--- src/rtl/hash_wb.sv ---
// -----------------------------------------------------------------------------
// hash_wb : Wishbone register front-end for a block hash core (SHA-1/SHA-256).
//
// Buffers message words in two ping-pong banks. It hands each full bank to the
// hash core with a one-cycle start pulse. When the core signals completion, it
// captures the digest so software can read the digest back word by word.
//
// Ports
//   wb_clk_i, reset_n          clock, asynchronous active-low reset
//   wbs_stb_i/cyc_i/we_i       Wishbone strobe / cycle / write enable
//   wbs_sel_i, wbs_adr_i       byte selects, byte address
//   wbs_dat_i / wbs_dat_o      write / read data
//   wbs_ack_o                  one-cycle acknowledge, the cycle after acceptance
//   core_start                 one-cycle start pulse to the hash core
//   core_block                 bank being hashed, word 0 at the LSBs
//   core_done, core_digest     completion pulse and digest from the core
//   core_loop                  round index from the core (status only)
//   done, irq                  digest available / done gated by IRQ enable
//
// Register map (byte offsets from BASE_ADDRESS)
//   0x00 NR  0x04 ID  0x08 MSG_IN  0x0C OPS  0x10 MSG_IN_IDX  0x14 DIGEST
// -----------------------------------------------------------------------------
module hash_wb #(
    parameter logic [31:0] BASE_ADDRESS = 32'h3000_0024,
    parameter int          MSG_WORDS    = 16,
    parameter int          DIGEST_WORDS = 5,
    parameter logic [31:0] CTRL_ID      = 32'h5348_4131
) (
    input  logic                        wb_clk_i,
    input  logic                        reset_n,
    input  logic                        wbs_stb_i,
    input  logic                        wbs_cyc_i,
    input  logic                        wbs_we_i,
    input  logic [3:0]                  wbs_sel_i,
    input  logic [31:0]                 wbs_adr_i,
    input  logic [31:0]                 wbs_dat_i,
    output logic                        wbs_ack_o,
    output logic [31:0]                 wbs_dat_o,
    output logic                        core_start,
    output logic [32*MSG_WORDS-1:0]     core_block,
    input  logic                        core_done,
    input  logic [32*DIGEST_WORDS-1:0]  core_digest,
    input  logic [6:0]                  core_loop,
    output logic                        done,
    output logic                        irq
);

    localparam int PTR_W = (MSG_WORDS > 1) ? $clog2(MSG_WORDS) : 1;
    localparam int IDX_W = (DIGEST_WORDS > 1) ? $clog2(DIGEST_WORDS) : 1;
    localparam logic [PTR_W-1:0] PTR_LAST = PTR_W'(MSG_WORDS - 1);
    localparam logic [IDX_W-1:0] IDX_LAST = IDX_W'(DIGEST_WORDS - 1);
    localparam logic [31:0] ERR_DATA = 32'h0FFF_FFEA;
    localparam logic [31:0] NR_REGS  = 32'd6;

    typedef enum logic [1:0] {ST_IDLE, ST_START, ST_RUN} state_t;
    typedef enum logic [2:0] {
        REG_NR, REG_ID, REG_MSG_IN, REG_OPS, REG_MSG_IDX, REG_DIGEST, REG_NONE
    } reg_t;

    state_t            state;
    logic [31:0]       bank [2][MSG_WORDS];
    logic [1:0]        full_q;
    logic              fill_bank;
    logic [PTR_W-1:0]  fill_ptr;
    logic              run_bank;
    logic [31:0]       digest_q [DIGEST_WORDS];
    logic [IDX_W-1:0]  dig_idx;
    logic              on_q, irq_en_q, done_q, overflow_q;

    logic [31:0] offset;
    reg_t        reg_sel;
    logic        accept, wr_ok, msg_wr, idx_wr, ops_wr, dig_rd, soft_rst;
    logic        busy;
    logic [1:0]  full_cnt;
    logic [31:0] rd_data;

    // Address decode: anything outside the six word offsets is unmapped.
    always_comb begin
        // NOTE: every signal driven here gets a default first, so no path can
        // leave it unassigned and infer a latch.
        offset  = wbs_adr_i - BASE_ADDRESS;
        reg_sel = REG_NONE;
        case (offset)
            32'h00:  reg_sel = REG_NR;
            32'h04:  reg_sel = REG_ID;
            32'h08:  reg_sel = REG_MSG_IN;
            32'h0C:  reg_sel = REG_OPS;
            32'h10:  reg_sel = REG_MSG_IDX;
            32'h14:  reg_sel = REG_DIGEST;
            default: reg_sel = REG_NONE;
        endcase
    end

    // An access is taken only while no ack is outstanding, so each strobe is
    // acknowledged exactly once.
    assign accept   = wbs_stb_i & wbs_cyc_i & ~wbs_ack_o;
    assign wr_ok    = accept & wbs_we_i & (wbs_sel_i == 4'hF);
    assign msg_wr   = wr_ok & (reg_sel == REG_MSG_IN);
    assign idx_wr   = wr_ok & (reg_sel == REG_MSG_IDX);
    assign ops_wr   = wr_ok & (reg_sel == REG_OPS);
    assign soft_rst = ops_wr & wbs_dat_i[1];
    assign dig_rd   = accept & ~wbs_we_i & (reg_sel == REG_DIGEST) & done_q;

    assign busy     = (state != ST_IDLE);
    assign full_cnt = {1'b0, full_q[0]} + {1'b0, full_q[1]};
    assign done     = done_q;
    assign irq      = done_q & irq_en_q;

    always_comb begin
        rd_data = ERR_DATA;
        case (reg_sel)
            REG_NR:     rd_data = NR_REGS;
            REG_ID:     rd_data = CTRL_ID;
            REG_OPS:    rd_data = {17'b0, core_loop, full_cnt, busy, overflow_q,
                                   done_q, irq_en_q, 1'b0, on_q};
            REG_DIGEST: rd_data = done_q ? digest_q[dig_idx] : ERR_DATA;
            default:    rd_data = ERR_DATA;
        endcase
    end

    // The bank under hash is never written: the fill side only writes a
    // non-full bank, so core_block stays stable from START to core_done.
    always_comb begin
        core_block = '0;
        for (int w = 0; w < MSG_WORDS; w++)
            core_block[w*32 +: 32] = bank[run_bank][w];
    end

    // NOTE: all state here uses non-blocking assignments, so every branch reads
    // the pre-edge values and later statements win only for the same target.
    always_ff @(posedge wb_clk_i or negedge reset_n) begin
        if (!reset_n) begin
            state      <= ST_IDLE;
            wbs_ack_o  <= 1'b0;
            wbs_dat_o  <= '0;
            core_start <= 1'b0;
            full_q     <= '0;
            fill_bank  <= 1'b0;
            fill_ptr   <= '0;
            run_bank   <= 1'b0;
            dig_idx    <= '0;
            on_q       <= 1'b0;
            irq_en_q   <= 1'b0;
            done_q     <= 1'b0;
            overflow_q <= 1'b0;
            // NOTE: the message banks are cleared too, so core_block reads as
            // zero out of reset. This costs reset fan-out on the storage.
            for (int b = 0; b < 2; b++)
                for (int w = 0; w < MSG_WORDS; w++)
                    bank[b][w] <= '0;
            for (int d = 0; d < DIGEST_WORDS; d++)
                digest_q[d] <= '0;
        end else begin
            core_start <= 1'b0;
            wbs_ack_o  <= accept;
            if (accept)
                wbs_dat_o <= wbs_we_i ? '0 : rd_data;

            if (msg_wr) begin
                if (full_q[fill_bank]) begin
                    overflow_q <= 1'b1;
                end else begin
                    bank[fill_bank][fill_ptr] <= wbs_dat_i;
                    if (fill_ptr == PTR_LAST) begin
                        full_q[fill_bank] <= 1'b1;
                        fill_bank         <= ~fill_bank;
                        fill_ptr          <= '0;
                    end else begin
                        fill_ptr <= fill_ptr + 1'b1;
                    end
                end
            end

            if (idx_wr)
                fill_ptr <= PTR_W'(wbs_dat_i % MSG_WORDS);

            if (ops_wr && !wbs_dat_i[1]) begin
                on_q     <= wbs_dat_i[0];
                irq_en_q <= wbs_dat_i[2];
                if (wbs_dat_i[3]) begin
                    done_q     <= 1'b0;
                    overflow_q <= 1'b0;
                end
            end

            if (dig_rd)
                dig_idx <= (dig_idx == IDX_LAST) ? '0 : dig_idx + 1'b1;

            case (state)
                ST_IDLE: begin
                    if (on_q && (full_q != 2'b00)) begin
                        // With both banks full, the fill bank holds the older block.
                        run_bank   <= (full_q == 2'b11) ? fill_bank : full_q[1];
                        core_start <= 1'b1;
                        done_q     <= 1'b0;
                        state      <= ST_START;
                    end
                end
                ST_START: state <= ST_RUN;
                ST_RUN: begin
                    if (core_done) begin
                        for (int d = 0; d < DIGEST_WORDS; d++)
                            digest_q[d] <= core_digest[d*32 +: 32];
                        full_q[run_bank] <= 1'b0;
                        done_q           <= 1'b1;
                        dig_idx          <= '0;
                        state            <= ST_IDLE;
                    end
                end
                default: state <= ST_IDLE;
            endcase

            // Soft reset is last so it overrides every update above.
            if (soft_rst) begin
                full_q     <= '0;
                fill_bank  <= 1'b0;
                fill_ptr   <= '0;
                done_q     <= 1'b0;
                overflow_q <= 1'b0;
                dig_idx    <= '0;
                core_start <= 1'b0;
                state      <= ST_IDLE;
            end
        end
    end

endmodule
--- config.mk ---
export PLATFORM = asap7
export DESIGN_NAME = hash_wb
export DESIGN_NICKNAME = d
export VERILOG_FILES = /design/src/rtl/hash_wb.sv
export SDC_FILE = /design/constraint.sdc
export NUM_CORES = 2
export LEC_CHECK = 0
export BUFFER_PORTS_ARGS = -buffer_cell BUFx2_ASAP7_75t_R
export CAP_MARGIN = 20
export CORE_AREA = 1 1 52.1 52.3
export CORNER = WC
export CTS_CLUSTER_SIZE = 28
export DETAILED_ROUTE_END_ITERATION = 8
export DIE_AREA = 0 0 53.1 53.3
export PLACE_DENSITY = 0.51
export SLEW_MARGIN = 20
export SYNTH_ARGS = -nofsm -noshare
export SYNTH_HDL_FRONTEND = slang
export SYNTH_SLANG_ARGS = --single-unit
--- constraint.sdc ---
# times in ps, capacitances in fF
create_clock -name wb_clk_i -period 2440 [get_ports wb_clk_i]
set_clock_uncertainty 20 [all_clocks]
set_input_delay 366 -clock wb_clk_i [delete_from_list [all_inputs] [get_ports wb_clk_i]]
set_output_delay 366 -clock wb_clk_i [all_outputs]
set_load 1 [all_outputs]
Word level (Yosys, flattened, before mapping)
Index checks and enable logic that the tools add are counted.

Logic and storage cells: 188. Output and inout port bits: 548. Bits in registers: 1235. Input port bits: 241.

Multiplexer cells: 60. Order comparisons: 10. Bitwise operators: 23. Add/sub/neg operators: 4. Equality and inequality tests: 20. Reductions and logical operators: 21.

Operator list (count): $mux W512 (4); $bwmux W1024 (1); $demux W512 S1 (1); $mux W32 (5); $demux W32 S4 (1); $pmux W32 S4 (1); $bmux W32 S3 (1); $eq A32 B4 Y1 const B (2); $eq A32 B5 Y1 const B (2); $eq A32 B3 Y1 const B (1); $logic_not A32 Y1 (1); $sub A32 B30 Y32 const B (1); $mux W1 (22); $mux W4 (5); $mux W2 (9); $pmux W3 S6 (1); $mux W3 (5); $and A1 B1 Y1 (12); $reduce_and A2 Y1 (5); $eq A3 B3 Y1 const B (3); $ne A3 B3 Y1 const B (3); $eq A4 B4 Y1 const B (2); $reduce_bool A2 Y1 (4); $eq A3 B2 Y1 const B (2); other kinds (30) (44).

Logic depth before layout (Yosys ltp)
Depth in word-level cells: 12. Gate-level depth with buffers: 14. Gate-level depth less buffers: 9.

Least setup slack after synthesis
No wires, ideal clock.

Path type: input port to flip-flop. From: in wbs_adr_i[4]. To: reg bank[131] (netlist bit). Cell stages on the path: 14. Data required time: 2385.9 ps. Data arrival time: 1003.0 ps. Buffers on the path: 6. Setup time: 34.1 ps. Path slack: 1382.9 ps. Path through: BUFx2 OA31x2 OR5x1 BUFx3 OA21x2 OR4x1 AO21x1 BUFx3 BUFx2 OR4x1 BUFx3 BUFx3 NAND2x1 OA21x2.

Longest elaborated chain between the ends: 6. Elaborated cells between the ends (all ways): 11. Classes of those cells: 1 x add/sub; 6 x eq/ne; 1 x mux; 1 x bitwise; 2 x reduce/logical.

RTL lines: start: declaration (RTL line 35) `input logic [31:0] wbs_adr_i,`; $sub A32 B30 Y32 (*) (RTL line 81) `offset = wbs_adr_i - BASE_ADDRESS;`; $eq A32 B5 Y1 (tied with other cells) (RTL line 83) `case (offset)`; $pmux W3 S6 (*) (RTL line 83); $eq A3 B2 Y1 (*) (RTL line 98) `assign msg_wr = wr_ok & (reg_sel == REG_MSG_IN);`; $and A1 B1 Y1 (*) (RTL line 98); $reduce_and A2 Y1 (no line) (*); end signal: indexed assignment (RTL line 163) `bank[fill_bank][fill_ptr] <= wbs_dat_i;`; end: declaration (RTL line 61) `logic [31:0] bank [2][MSG_WORDS];`.

Mark *: on every way between the ends. The rest lies on a longest branch, timed or not. A chain may end at the register's enable or synchronous reset.

Final worst setup path
From: in wbs_cyc_i. To: reg bank[911] (netlist bit).

Longest elaborated chain between the ends: 6.

RTL lines: start: declaration (RTL line 32) `input logic wbs_cyc_i,`; $and A1 B1 Y1 (2 in a row) (RTL line 96) `assign accept = wbs_stb_i & wbs_cyc_i & ~wbs_ack_o;`; net accept (RTL line 72) `logic accept, wr_ok, msg_wr, idx_wr, ops_wr, dig_rd, soft_rst;`; $and A1 B1 Y1 (2 in a row) (RTL line 97) `assign wr_ok = accept & wbs_we_i & (wbs_sel_i == 4'hF);`; $and A1 B1 Y1 (RTL line 98); $reduce_and A2 Y1 (no line).

The timed path passes the listed nets, and every way through them passes these cells.

==> results.yml <==
run_status:
  outcome: "finished, final reports clean"
finish:
  num-fill-cells: 12971
  num_antenna_cells: 0
  final_area_um2: 1058
  synthToLayoutAreaGrowth_pct: 16.22
  final_nets: 7888
  drive_gt1_share_pct: 37.44
synthesis:
  synthTopCellsByCount: "1235 x DFFASRHQNx1, 1079 x NAND2x1, 1042 x OA21x2"
  yosys_register_bits: 1235
  synthArstFlopShare_pct: 100.0
  synth.area.top_cells: "DFFASRHQNx1 51%, OA21x2 12%, NAND2x1 10%"
  synth_area_um2: 910.2
  synth_top_cell_by_area: "DFFASRHQNx1"
  syn-mean-instance-area_um2: 0.1543
  yosys_warnings: 1
  synth_flop_cell: "DFFASRHQNx1"
  synth_top_cell_area_share_pct: 51.44
  ys_seq_area_share_pct: 51.44
  synth.most_common_cell: "DFFASRHQNx1"
  postSynthCellCount: 5898
  ys_types: 38
placement:
  port_buffers: 788
  post_dp_cell_area_um2: 1008
  dp_hpwl_mm: 19.05
  place.gp.congestion: 0.5750
setup_path:
  worst_path_max_delay_cell: "BUFx3"
  crit_chain: "BUFx2 -> NAND3x1 -> BUFx2 -> INVx1 -> AND5x1 -> NAND2x1 -> AO31x2 -> BUFx2 -> OR3x1 -> OR4x1 -> BUFx2 -> BUFx3 -> OA21x2"
  crit_top_cell: "BUFx2"
  crit_arrival_ps: 1355
  r2r-start: "wbs_ack_o$_DFF_PN0_"
  startpoint_type: "input port"
  crit_required_ps: 2519
  critical_path_buf_inv_count: 6
  crit_path_max_fanout: 39
  endpoint_kind: "flop"
  criticalPathCategory: "in2reg"
  critPathMaxStageDelay_ps: 127
  regToRegSetupSlack_ps: 1294
  crit_family: "buffers and inverters"
  r2r-end: "bank[911]$_DFFE_PN0P_"
  rr_worst_depth: 12
cts:
  cts_setup_buffers: 0
  postCtsHoldBufs: 0
  ctsLongestPathBuffers: 3
  cts_tree: "done"
  root_buffer: "BUFx16f"
  htreeDepth: 3
  cts_sinks: 1235
  numCtsBuffers: 76
  clk_pin_slew_ps: 23
  clock_latency_ps: 141
  postCtsResizedCells: 0
global_routing:
  grt_pass1_wl_mm: 39.54
  grt_pass1_vias: 56140
  grt_max_degree: 82
  grt_usage_pct: 11.52
  grt-ovfl-total: 0
timing:
  worst_pin_slew_ps: 262.7
  rsz0062_at_grt: "no"
  fin_crit_sh_pct: 52.30
  slew_headroom_pct: 17.92
  slew_viol_final: 0
  hold_viol_final: 0
  clock.fmax_ghz: 0.7837
  setup_tns_ps: 0
  setup_viol: 0
  period_minus_slack_ps: 1276
min_path:
  hp-start: "wbs_dat_o[0]$_DFFE_PN0P_"
  hp-class: "reg2reg"
  whs_path_depth: 1
  min_to: "wbs_dat_o[0]$_DFFE_PN0P_"
detailed_routing:
  avgViaCountPerCell: 7.805
  drtIter0Drc: 1274
  ant_nets: 0
  dr.pass1.iters: 5
  drc_errors: 0
  wl_per_cell_um: 3.381
  drt_wl_total_mm: 27.99
  vias: 64620
floorplanning:
  start_util_pct: 34.95
  dieArea_um2: 2830
  pin_count: 789
  die_h_um: 53.30
  num_rows: 189
  die_w_um: 53.10
  core_um2: 2604
power_and_ir_drop:
  p_int_mw: 0.8211
  p_switching_mw: 0.3691
  ir_drop_mv: 0.7898
  power_density_nw_per_um2: 1137
  seqPwrFrac_pct: 40.0
  p_leak_nw: 12570
  report.power.total_mw: 1.203
  p_clk_share_pct: 38.4
  p_sw_share_pct: 30.69
  comb_power_share_pct: 21.6
flow_run:
  max-cap-violations: 0
layout make-up:
type | instances | area [um^2] | share of cell area (%)
Sequential cell | 1235 | 468.2 | 44.26
Tie cell | 1235 | 54.02 | 5.107
Multi-Input combinational cell | 4001 | 391.1 | 36.97
Clock inverter | 27 | 3.091 | 0.2922
Tap cell | 569 | 16.59 | 1.569
Timing Repair Buffer | 983 | 81.21 | 7.677
Clock buffer | 114 | 38.55 | 3.644
Inverter | 115 | 5.103 | 0.4824
registers in the layout (all words and copies together), names as in the netlist:
signal / flops
bank: 1024
core_start: 1
on_q: 1
fill_bank: 1
wbs_ack_o: 1
wbs_dat_o: 32
irq_en_q: 1
run_bank: 1
fill_ptr: 4
digest_q: 160
dig_idx: 3
done: 1
state: 2
full_q: 2
overflow_q: 1
metal layers:
layer	up-vias	track usage, %	wire (um)
M1	21765	-	-
M2	38573	27.52	11000
M3	3719	23.39	13610
M4	561	3.785	2766
M5	2	1.697	614
M6	0	0	0
M7	-	0	0
per-stage QoR:
| step | setup slack, ps | cells | hold slack [ps] | utilization (%) |
|---|---|---|---|---|
| after global routing | 1165 | 8279 | 68.65 | 40.62 |
| after detailed placement | 1048 | 8101 | 63.87 | 38.70 |
| final | 1164 | 8279 | 65.43 | 40.62 |
| after global placement | 1060 | 8084 | 65.39 | 38.59 |
| after CTS | 1198 | 8242 | 65.94 | 40.30 |
| after floorplan | 1383 | 7132 | 59.40 | - |
cell usage in the layout (no fill, tap or decap), types with 4 or more instances in the layout:
cell type    synthesis  layout
DFFASRHQNx1       1235    1235
TIEHIx1              1    1235
NAND2x1           1079    1079
OA21x2            1042    1042
BUFx2              378     874
AND2x2             592     592
AOI21x1            516     516
AO21x1             223     222
NOR2x1             130     130
INVx1              115     112
OR3x1               87      87
BUFx24               0      70
OR4x1               62      62
OR2x2               47      47
OA211x2             41      41
AO221x1             36      36
BUFx5                0      30
AO22x1              28      28
BUFx3              105      28
OAI21x1             27      27
BUFx10               0      23
BUFx6f              62      22
OR3x2               21      21
BUFx8                0      20
BUFx16f              0      17
NOR3x1              12      12
OR5x1               10      10
AND3x1               9       9
INVx3                0       9
INVx4                0       8
NAND3x1              6       6
OAI22x1              6       6
BUFx12f              0       6
BUFx4f               1       5
XNOR2x2              4       4
AO211x2              4       4
AOI211x1             4       4
INVx8                0       4
worst register-to-register path, delay by kind of cell, from the launching register on:
kind / cells / stage delay (ps)
AO/OA/AOI/OAI: 2 / 167
buffers and inverters: 5 / 556
AND/OR/NAND/NOR: 5 / 250
flip-flops: 1 / 115
power groups by stage:
stage	combinational [mW]	clock [mW]	sequential [mW]
floorplan	0.206	0	0.487
global placement	0.248	0	0.490
detailed placement	0.251	0	0.490
CTS	0.252	0.467	0.482
global route	0.274	0.481	0.483
finish	0.260	0.462	0.481
logic make-up (layout without fill, tap and decap cells):
| family | count (synthesis) | count (layout) | share of synthesized area, % |
|---|---|---|---|
| DFF | 1235 | 1235 | 51.44 |
| AOI/OAI and AO/OA | 1936 | 1936 | 22.75 |
| xor gates and xnor gates | 6 | 6 | 0.1057 |
| buffers and inverters | 661 | 1239 | 5.595 |
| other | 1 | 1235 | 0.004806 |
| and+or+nand+nor | 2059 | 2059 | 20.11 |
worst max path at each step:
| stage | startpoint | to | cells past startpoint |
|---|---|---|---|
| after floorplan | wbs_adr_i[4] | bank[131]$_DFFE_PN0P_ | 14 |
| after global placement | wbs_adr_i[2] | bank[77]$_DFFE_PN0P_ | 10 |
| after detailed placement | wbs_adr_i[2] | bank[79]$_DFFE_PN0P_ | 10 |
| after CTS | wbs_adr_i[2] | bank[70]$_DFFE_PN0P_ | 10 |
| after global routing | wbs_cyc_i | bank[913]$_DFFE_PN0P_ | 13 |
| final | wbs_cyc_i | bank[911]$_DFFE_PN0P_ | 13 |
(Power assumes the default switching activity.)
